$ cat config.mk
export PLATFORM = ihp-sg13g2
export DESIGN_NAME = vga_timing_gen
export DESIGN_NICKNAME = d
export VERILOG_FILES = /design/src/rtl/vga_timing_gen.sv
export SDC_FILE = /design/constraint.sdc
export NUM_CORES = 1
export LEC_CHECK = 0
export BUFFER_PORTS_ARGS = -buffer_cell sg13g2_buf_2
export CAP_MARGIN = 30
export CORE_ASPECT_RATIO = 1.25
export CORE_MARGIN = 20
export CORE_UTILIZATION = 58
export CTS_BUF_LIST = sg13g2_buf_8
export CTS_CLUSTER_DIAMETER = 40
export DETAILED_ROUTE_END_ITERATION = 7
export GPL_TIMING_DRIVEN = 0
export HOLD_SLACK_MARGIN = 0.06
export PLACE_DENSITY = 0.85
export SLEW_MARGIN = 20
export SYNTH_ARGS = -nofsm -noshare
export SYNTH_HDL_FRONTEND = slang
export SYNTH_SLANG_ARGS = --single-unit
$ cat constraint.sdc
create_clock -name clk -period 1.7 [get_ports clk]
set_input_delay 0.425 -clock clk [delete_from_list [all_inputs] [get_ports clk]]
set_output_delay 0.425 -clock clk [all_outputs]
set_load 0.05 [all_outputs]
$ cat src/rtl/vga_timing_gen.sv
// VGA timing generator: free-running pixel/line counters with registered sync, blank and frame_start outputs.
// Decodes are taken from the next counter values, so every output lines up with hcount/vcount in the same cycle.
module vga_timing_gen #(
  parameter int H_ACTIVE   = 800,
  parameter int H_FP       = 40,
  parameter int H_SYNC     = 128,
  parameter int H_BP       = 88,
  parameter int V_ACTIVE   = 600,
  parameter int V_FP       = 1,
  parameter int V_SYNC     = 4,
  parameter int V_BP       = 23,
  parameter bit H_SYNC_POL = 1'b1,
  parameter bit V_SYNC_POL = 1'b1
) (
  input  logic        clk,
  input  logic        rst,
  input  logic        en,
  output logic [10:0] vcount,
  output logic        vsync,
  output logic        vblnk,
  output logic [10:0] hcount,
  output logic        hsync,
  output logic        hblnk,
  output logic        frame_start
);

  localparam int H_TOTAL = H_ACTIVE + H_FP + H_SYNC + H_BP;
  localparam int V_TOTAL = V_ACTIVE + V_FP + V_SYNC + V_BP;

  generate
    if (H_TOTAL > 2047 || V_TOTAL > 2047) begin : g_total_check
      $error("vga_timing_gen: H_TOTAL and V_TOTAL must not exceed 2047");
    end
  endgenerate

  localparam logic [10:0] H_LAST     = 11'(H_TOTAL - 1);
  localparam logic [10:0] H_ACT      = 11'(H_ACTIVE);
  localparam logic [10:0] H_SYNC_BEG = 11'(H_ACTIVE + H_FP);
  localparam logic [10:0] H_SYNC_END = 11'(H_ACTIVE + H_FP + H_SYNC);
  localparam logic [10:0] V_LAST     = 11'(V_TOTAL - 1);
  localparam logic [10:0] V_ACT      = 11'(V_ACTIVE);
  localparam logic [10:0] V_SYNC_BEG = 11'(V_ACTIVE + V_FP);
  localparam logic [10:0] V_SYNC_END = 11'(V_ACTIVE + V_FP + V_SYNC);

  logic        h_wrap;
  logic        v_wrap;
  logic [10:0] h_next;
  logic [10:0] v_next;
  logic        hsync_next;
  logic        vsync_next;

  always_comb begin
    h_wrap = (hcount == H_LAST);
    v_wrap = (vcount == V_LAST);
    h_next = h_wrap ? 11'd0 : hcount + 11'd1;
    v_next = vcount;
    if (h_wrap) begin
      v_next = v_wrap ? 11'd0 : vcount + 11'd1;
    end
    hsync_next = (h_next >= H_SYNC_BEG && h_next < H_SYNC_END) ? H_SYNC_POL : ~H_SYNC_POL;
    vsync_next = (v_next >= V_SYNC_BEG && v_next < V_SYNC_END) ? V_SYNC_POL : ~V_SYNC_POL;
  end

  // frame_start is cleared on stalled edges so a pulse never outlives one cycle.
  always_ff @(posedge clk) begin
    if (rst) begin
      hcount      <= 11'd0;
      vcount      <= 11'd0;
      hblnk       <= 1'b0;
      vblnk       <= 1'b0;
      hsync       <= ~H_SYNC_POL;
      vsync       <= ~V_SYNC_POL;
      frame_start <= 1'b0;
    end else if (en) begin
      hcount      <= h_next;
      vcount      <= v_next;
      hblnk       <= (h_next >= H_ACT);
      vblnk       <= (v_next >= V_ACT);
      hsync       <= hsync_next;
      vsync       <= vsync_next;
      frame_start <= h_wrap && v_wrap;
    end else begin
      frame_start <= 1'b0;
    end
  end

endmodule

### Word-level counts from Yosys, hierarchy flattened

Cells that the tools add are included.

* bits in registers: 27
* word-level logic and storage cells: 27

* reductions and logical operators: 4
* equal/unequal tests: 2
* order comparisons: 6
* bitwise operators: 1
* add/subtract/negate cells: 2
* mux-type cells: 5

Operators with widths (number)
* $ge A11 B10 Y1 const B: 4
* $mux W11: 3
* $add A11 B1 Y11 const B: 2
* $lt A11 B10 Y1 const B: 2
* $eq A11 B10 Y1 const B: 1
* $eq A11 B11 Y1 const B: 1
* $logic_and A1 B1 Y1: 3
* $mux W1: 2
* $reduce_or A2 Y1: 1
* $not A1 Y1: 1

### Depth between registers and ports, before layout

Gate-level depths: netlist of run 1.

* depth in word-level cells: 6
* mapped depth: 8
* gate-level depth less buffers: 6

### Worst setup path after synthesis of run 1

Ideal clock, no wire load.

* path kind: reg-to-reg
* start point: register hcount[3]
* end point: register vcount[8]
* setup time: 123 ps
* period minus slack after synthesis: 1430 ps
* required time: 1577 ps
* slack: 270 ps
* path buffers: 1
* stages on the path, launching flop included: 8
* arrival: 1307 ps
* cell sequence: dfrbpq_1 > nand4_1 > nor2_2 > and4_1 > buf_8 > nand4_1 > xor2_1 > nor2_1

* word-level cells in the longest chain between the ends: 2

RTL lines
* from (decl): RTL line 21 `output logic [10:0] hcount,`
* from (signal assigned): RTL line 75 `hcount <= h_next;`
* $eq A11 B11 Y1: RTL line 53 `h_wrap = (hcount == H_LAST);`
* $mux W11: RTL line 57 `if (h_wrap) begin`
* to (signal assigned): RTL line 76 `vcount <= v_next;`
* to (decl): RTL line 18 `output logic [10:0] vcount,`

No other way between the ends.
A chain may end at the register's enable or synchronous reset.

### Worst setup path in the final report of run 1

Ends and elaborated chain as after synthesis.

==> results of run 1 <==
-- worst min-delay path, cell delays in order (launching register included) --
cell	delay, ns
dfrbpq_1	0.18
nand3_1	0.04
o21ai_1	0.04
-- cell type report --
cell class / instances / share of cell area
plain buffers: 10 / 0.0386
tie cells: 27 / 0.0549
repair buffers: 37 / 0.0899
clock buffers: 5 / 0.0330
inverters: 7 / 0.0107
multi-input cells: 145 / 0.401
flip-flops and latches: 27 / 0.370
clock inverters: 1 / 0.00152
-- how the worst max path moves through the flow --
stage | startpoint | end | slack [ns] | depth (start not counted)
floorplan | hcount[3] | vcount[8] | 0.27 | 7
CTS | hcount[3] | vcount[8] | 0.15 | 8
finish | hcount[3] | vcount[8] | 0.13 | 8
global route | vcount[4] | vsync | 0.04 | 9
global placement | hcount[5] | vsync | 0.33 | 7
detailed placement | hcount[3] | vcount[8] | 0.16 | 8
-- kinds of logic after synthesis --
group / share of synthesized area
AND/OR/NAND/NOR: 0.314
XOR/XNOR: 0.0840
flip-flops: 0.450
other: 0.00247
AO/OA/AOI/OAI: 0.0889
buffers and inverters: 0.0599
-- metrics by stage --
| stage | instances | area [µm²] | hold WS [ns] |
|---|---|---|---|
| after global routing | 259 | 3570 | 0.322 |
| after detailed placement | 253 | 3450 | 0.298 |
| after floorplan | 216 | 3130 | 0.423 |
| after global placement | 245 | 3390 | 0.292 |
| final | 259 | 3570 | 0.301 |
| after CTS | 259 | 3570 | 0.306 |
-- power groups by stage --
| stage | Sequential, mW | Combinational [mW] | Clock (mW) |
|---|---|---|---|
| 2_1_floorplan | 0.897 | 0.0303 | 0 |
| 3_3_place_gp | 0.884 | 0.0607 | 0 |
| 3_5_place_dp | 0.884 | 0.0637 | 0 |
| 4_1_cts | 0.876 | 0.0642 | 0.374 |
| 5_1_grt | 0.877 | 0.0714 | 0.397 |
| 6_report | 0.877 | 0.0639 | 0.364 |
-- per-layer routing --
layer   track usage  share of wire  vias to the layer above
Metal4      0.00282          0.062                        0
Metal3       0.0860           0.40                       55
Metal1            -              -                      800
Metal5            0              0                        -
Metal2        0.180           0.54                      620
-- flip-flops by register name, indices dropped and copies added, names as in the netlist --
name,count
hblnk,1
vblnk,1
vsync,1
hsync,1
hcount,11
vcount,11
frame_start,1
-- synthesized netlist by cell type (3+ instances only) --
cell type and count:
dfrbpq_1 27, xnor2_1 6, nor2_1 32, and3_1 8, nand4_1 15, nand2_1 9, o21ai_1 14, nor2b_1 3
nor3_1 9, xor2_1 11, a21oi_1 12, buf_1 4, inv_1 7, buf_8 3, nand3_1 15
==> flow_summary.ini, run 1 <==
[run_status]
run_status = finished, final reports clean

[worst_setup_path]
worstSetupStartpointType = flop
critPathMaxStageDelay_ns = 0.25
r2r_start = hcount[3]
crit_required_ns = 1.72
path_delay_family = simple AND/OR/NAND/NOR gates
ff2ff_path_depth = 8
r2r-end = vcount[8]
worstPathCellList = nand4_1 -> nor2_2 -> and4_1 -> buf_8 -> buf_1 -> nand4_1 -> xor2_1 -> nor2_1
timing.reg2reg.setup_slack_ns = 0.13
cp.arrival_ns = 1.59
critPathSlowestCell = dfrbpq_1
critPathKind = reg2reg
cp-end-kind = flop
cp_common_cell = nand4_1
crit_buf_inv = 2
crit_fanout = 8

[final_layout]
fin_nets = 263
antenna_cells = 0
regArea_mm2 = 0.00132
drive_above_1_share = 0.170
layout_common_cells = 32 x nor2_1, 30 x buf_2, 27 x dfrbpq_1, 27 x tiehi
fillCellCount = 231
multi_input_area_mm2 = 0.00143
final_common_cell = nor2_1
post-route-util = 0.745
syn_to_final_growth_pct = 21.6

[pwr]
power_frac_comb = 0.049
sw_frac_of_total = 0.151
power_mw = 1.30
max-vdd-ir-drop_mv = 2.46
power.leakage_nw = 93.7
power_switching_mw = 0.197
power_density_mw_per_mm2 = 365
intPower_mw = 1.11
clock_power_share = 0.279
pwr-share-seq = 0.672

[sta]
maxSlewViolCount = 0
setup_tns_ns = 0
fmax_mhz = 637
maxSlewHeadroom = 0.867
drv_fanout = 0
skew_ns = 0.00427
finalCriticalPeriod_ns = 1.57
rsz0062_at_grt = false
finalWorstSetupSlack_ns = 0.129
setup_viol = 0
tightestPinTransition_ns = 0.334
period_share = 0.924
hold_viol_final = 0

[clock_tree]
cts_tree = done
numClockSinks = 27
clk_pin_slew_ns = 0.03
clk_latency_ns = 0.14
clock-root-buffer = buf_8
cts_setup_buffers = 0
numCtsBuffers = 5
cts_hold_buf = 0
htreeDepth = 2
cts_buffer_depth = 2
cts-resized-gates = 0

[global_route]
grt_pass1_vias = 1427
grt_max_degree = 9
grt.overflow.total = 0
grt_antenna_before_repair = 0
grt_pass1_wl_mm = 8.71
track_usage = 0.0637

[placement]
dpl_worst_slack_ns = 0.158
gp_congestion = 0.493
dp_hpwl_mm = 4.23
portBuffers = 29

[hold_path]
min_from = vsync
hp-class = reg2reg
whs_path_depth = 2
whs_endpoint = vsync

[synthesis]
yosysTopAreaCellShare = 0.450
syn_area_per_cell_um2 = 15.5
ys_seq_area_frac = 0.450
netlist_instances = 190
synth-seq-cells = 27
yosys.area.top_type = dfrbpq_1
syn_area_mm2 = 0.00294
yosysWarnings = 1
synth_cell_types = 29
synth_ff_type = dfrbpq_1
synth_area_leaders = dfrbpq_1 45%, nor2_1 7.9%, nand4_1 5.6%

[route]
wl_metal4_um = 335
wl_per_cell_um = 20.7
drt-total-wl_mm = 5.36
drtIter0Drc = 191
first_pass_iters = 4
ant_nets = 0
wl_metal3_mm = 2.14
vias = 1475
drc_errors = 0
drt-metal2-wl_mm = 2.89
vias_per_cell = 5.69

[die]
die_area_mm2 = 0.0124
die_y_um = 120
fp.dieW_um = 104
ioPinCount = 30
fp-row-count = 20
taps = 0
start_util = 0.613
coreArea_mm2 = 0.00479

[flow_run]
maxCapViolCount = 0
No activity file was read; power rests on OpenSTA's default activity.
==> inputs of run 2 (changes only) <==
- CORE_UTILIZATION: 58 -> 60
- PLACE_DENSITY: 0.85 -> 0.88
- REMOVE_ABC_BUFFERS: default -> 1
- clock period: 1.7 -> 1.84 ns (I/O delays scaled with it)
==> run 2 against run 1 <==
Against the previous run: power is 8.2% lower; sequential power is 7.5% lower; die area is 2.1% lower; first-iteration DRC count is 12% lower; flip-flop and latch count stayed put; cell area is 2.8% lower; critical path depth is 2 lower; maximum frequency is 2.1% higher; critical path type unchanged; largest cell class unchanged; largest power group unchanged.
==> flow_summary.ini, run 2 (synthesis results as in run 1) <==
[pwr]
power.leakage_nw = 79.1
max-vdd-ir-drop_mv = 6.53
power_density_mw_per_mm2 = 345

[global_route]
grt_antenna_before_repair = 0
grt_use_metal4 = 0.000805
grt_pass1_wl_mm = 8.53
grt_max_degree = 9
track_usage = 0.0629
grt_busiest_layer = Metal2
metal2_usage = 0.165
use_metal3 = 0.0952
grt_pass1_vias = 1458
grt.overflow.total = 0

[final_layout]
regArea_mm2 = 0.00132
multi_input_area_mm2 = 0.00143
final_common_cell = nor2_1
layout_common_cells = 32 x nor2_1, 29 x buf_2, 27 x dfrbpq_1, 27 x tiehi
fillCellCount = 209
drive_above_1_share = 0.150
fin_nets = 258
fin_area_mm2 = 0.00347
top_regs = hcount x11, vcount x11
antenna_cells = 0
syn_to_final_growth_pct = 18.1

[worst_setup_path]
worstPathCellList = nor3_2 -> nand3_1 -> nor4_2 -> nor2_1 -> o21ai_1 -> a21oi_1
cp-end-kind = flop
crit_buf_inv = 0
crit_required_ns = 1.86
critPathSlowestCell = nor4_2
cp.arrival_ns = 1.56
critPathKind = reg2reg
critPathMaxStageDelay_ns = 0.39
path_delay_family = simple AND/OR/NAND/NOR gates
crit_fanout = 8
worstSetupStartpointType = flop

[route]
drtIter0Drc = 169
vias = 1515
ant_nets = 0
drt-metal2-wl_mm = 2.77
wl_metal3_mm = 2.31
drc_errors = 0
drt-total-wl_mm = 5.30
wl_per_cell_um = 20.9
wl_metal4_um = 221
vias_per_cell = 5.96
first_pass_iters = 4

[die]
start_util = 0.655
fp.dieW_um = 103
die_area_mm2 = 0.0121
ioPinCount = 30
taps = 0
fp-row-count = 19
coreArea_mm2 = 0.00448
die_y_um = 118

[clock_tree]
cts_hold_buf = 0
clk_latency_ns = 0.14
numCtsBuffers = 5
clock-root-buffer = buf_8
cts_tree = done
clk_pin_slew_ns = 0.03
numClockSinks = 27
cts_setup_buffers = 0
htreeDepth = 2
cts-resized-gates = 0
cts_buffer_depth = 2

[placement]
dpl_cell_area_mm2 = 0.00335
dp_hpwl_mm = 4.23
gp_congestion = 0.496
portBuffers = 29

[sta]
hold_viol_final = 0
maxSlewHeadroom = 0.859
setup_tns_ns = 0
fmax_mhz = 650
tightestPinTransition_ns = 0.354
period_share = 0.836
maxSlewViolCount = 0
drv_fanout = 0
skew_ns = 0.00269
rsz0062_at_grt = false
finalCriticalPeriod_ns = 1.54
setup_viol = 0

[flow_run]
maxCapViolCount = 0

[hold_path]
hp-class = reg2reg

[run_status]
run_status = finished, final reports clean
[run 2: changes by cell type in the layout (fill, tap and decap cells not counted), sizes merged]
cell,delta
buf,-5
[run 2: stage by stage]
stage | total power [mW] | util | hold slack [ns] | setup WS, ns | cells
after floorplan | 0.847 | - | 0.422 | 0.398 | 206
after detailed placement | 0.872 | 0.747 | 0.291 | 0.197 | 248
final | 1.20 | 0.774 | 0.297 | 0.301 | 254
after global routing | 1.23 | 0.774 | 0.320 | 0.179 | 254
after CTS | 1.20 | 0.774 | 0.300 | 0.312 | 254
after global placement | 0.866 | 0.726 | 0.290 | 0.308 | 235
[run 2: layout make-up]
| cell class | instances | share of cell area |
|---|---|---|
| clock buffer | 5 | 0.0340 |
| clock inverter | 1 | 0.00157 |
| inverter | 7 | 0.0110 |
| multi-input combinational | 145 | 0.413 |
| sequential | 27 | 0.381 |
| tie | 27 | 0.0565 |
| timing repair buffer | 42 | 0.103 |
[run 2: final timing paths]
check,startpoint,slack [ns],endpoint,depth (start not counted)
setup reg to reg,hcount[5],0.30,vcount[9],6
setup / recovery,hcount[5],0.30,vcount[9],6
hold reg to reg,vsync,0.30,vsync,2
hold / removal,vsync,0.30,vsync,2
[run 2: worst register-to-register path, delay by kind of cell, from the launching register on]
family | cells | stage delay, ns
AO/OA/AOI/OAI | 2 | 0.18
AND/OR/NAND/NOR | 4 | 1.00
flip-flops | 1 | 0.24
[run 2: per-layer routing]
layer	vias to the layer above	part of all wire
Metal5	-	0
Metal4	0	0.042
Metal3	58	0.44
Metal2	672	0.52
Metal1	785	-
[run 2: power by group]
part	internal (mW)	switching, mW	total, mW
clock	0.202	0.131	0.333
combinational	0.0136	0.0406	0.0542
sequential	0.804	0.00648	0.811
==> inputs of run 3 (changes only) <==
- CORE_UTILIZATION: 60 -> 52
- PLACE_DENSITY: 0.88 -> 0.81
- clock period: 1.84 -> 1.4 ns (I/O delays scaled with it)
==> run 3 against run 2 <==
Against the previous run: flip-flop and latch count unchanged; clock-buffer cell count unchanged; clock power increased by 37%; sequential share of layout area decreased by 1.6 points; cell area increased by 5.1%; cell count increased by 7.1%; worst hold slack got worse by 0.0013 ns; wire length increased by 9.7%; critical path depth increased by 2; setup slack got worse by 0.27 ns; critical path type unchanged.
==> flow_summary.ini, run 3 (synthesis results as in run 1) <==
[die]
fp-row-count = 21
start_util = 0.555
coreArea_mm2 = 0.00530
taps = 0
fp.dieW_um = 107
die_area_mm2 = 0.0133
ioPinCount = 30
die_y_um = 124

[route]
wl_metal3_mm = 2.25
vias = 1547
ant_nets = 0
drt-metal2-wl_mm = 3.31
wl_per_cell_um = 21.4
drt-total-wl_mm = 5.82
drc_errors = 0
vias_per_cell = 5.69
wl_metal4_um = 228
top_layer_used = Metal5
drtIter0Drc = 105
first_pass_iters = 4

[placement]
portBuffers = 29
dp_hpwl_mm = 4.19
gp_congestion = 0.495

[sta]
period_share = 0.977
maxSlewHeadroom = 0.916
skew_ns = 0.00351
fmax_mhz = 731
drv_fanout = 0
setup_tns_ns = 0
finalCriticalPeriod_ns = 1.37
maxSlewViolCount = 0
hold_viol_final = 0
setup_viol = 0
tightestPinTransition_ns = 0.209

[global_route]
grt.overflow.total = 0
track_usage = 0.0613
grt_max_degree = 9
grt_antenna_before_repair = 0
grt_pass1_wl_mm = 8.91
grt_pass1_vias = 1473

[final_layout]
antenna_cells = 0
layout_common_cells = 33 x buf_2, 32 x nor2_1, 27 x tiehi
final_common_cell = buf_2
fin_nets = 276
post-route-util = 0.688
syn_to_final_growth_pct = 24.1
top_regs = hcount x11, vcount x11
drive_above_1_share = 0.195

[worst_setup_path]
crit_fanout = 8
r2r-end = hblnk
ff2ff_path_depth = 8
worstSetupStartpointType = flop
critPathSlowestCell = dfrbpq_1
cp-end-kind = flop
crit_required_ns = 1.43
critPathKind = reg2reg
r2r_start = hcount[5]
cp.arrival_ns = 1.40
timing.reg2reg.setup_slack_ns = 0.03
critPathMaxStageDelay_ns = 0.25
worstPathCellList = nor3_2 -> and3_2 -> buf_1 -> o21ai_1 -> a221oi_1 -> buf_1 -> o21ai_1 -> nor2b_1

[clock_tree]
numClockSinks = 27
cts_hold_buf = 0
cts_buffer_depth = 2
clk_pin_slew_ns = 0.03
cts_tree = done
htreeDepth = 2
numCtsBuffers = 5
clk_latency_ns = 0.15
clock-root-buffer = buf_8

[hold_path]
whs_endpoint = vsync
hp-class = reg2reg
min_from = vsync
whs_path_depth = 2

[run_status]
run_status = finished, final reports clean

[pwr]
power_density_mw_per_mm2 = 439
power.leakage_nw = 116
max-vdd-ir-drop_mv = 3.58

[flow_run]
maxCapViolCount = 0
[run 3: worst max-delay path by stage]
stage	cells past startpoint	end	from	slack [ns]
floorplan	6	vcount[8]	hcount[3]	-0.04
global placement	6	vcount[9]	hcount[5]	-0.16
detailed placement	8	hcount[9]	en	-0.18
CTS	7	vsync	hcount[5]	0.005
global route	8	vsync	vcount[4]	-0.02
finish	8	hblnk	hcount[5]	0.03
[run 3: critical path, delay by kind of cell, from the launching register on]
family	cells	cell delay [ns]
simple gates	3	0.41
compound gates	3	0.34
flops	1	0.25
buf+inv	2	0.25
[run 3: per-stage QoR]
step / setup slack [ns] / hold slack (ns) / power, mW / area, µm² / std cells
after global placement: -0.159 / 0.284 / 1.14 / 3250 / 235
after floorplan: -0.0422 / 0.403 / 1.11 / 2990 / 206
after detailed placement: -0.185 / 0.292 / 1.15 / 3340 / 247
after CTS: 0.00503 / 0.300 / 1.60 / 3520 / 260
final: 0.0320 / 0.295 / 1.60 / 3650 / 272
after global routing: -0.0249 / 0.329 / 1.64 / 3650 / 272
[run 3: layout make-up]
| class | count | area (µm²) |
|---|---|---|
| flip-flops and latches | 27 | 1330 |
| inverters | 7 | 38.1 |
| clock inverters | 1 | 5.44 |
| clock buffers | 5 | 118 |
| tie cells | 27 | 196 |
| multi-input cells | 145 | 1440 |
| fillers | 284 | 1650 |
| repair buffers | 60 | 517 |
[run 3: routing by layer]
layer   GRT usage  up-vias
Metal5          0        -
Metal4    0.00318        2
Metal3     0.0823       48
Metal2      0.168      671
Metal1          -      826
[run 3: where the power goes]
part / switching, mW / internal, mW
clock: 0.189 / 0.266
combinational: 0.0563 / 0.0223
sequential: 0.00877 / 1.06
[run 3: what timing repair did]
item,CTS,global route
cloned,0,0
setup endpoints to repair,13,14
resized for setup,2,12
setup buffers,7,12
pin swaps,4,8
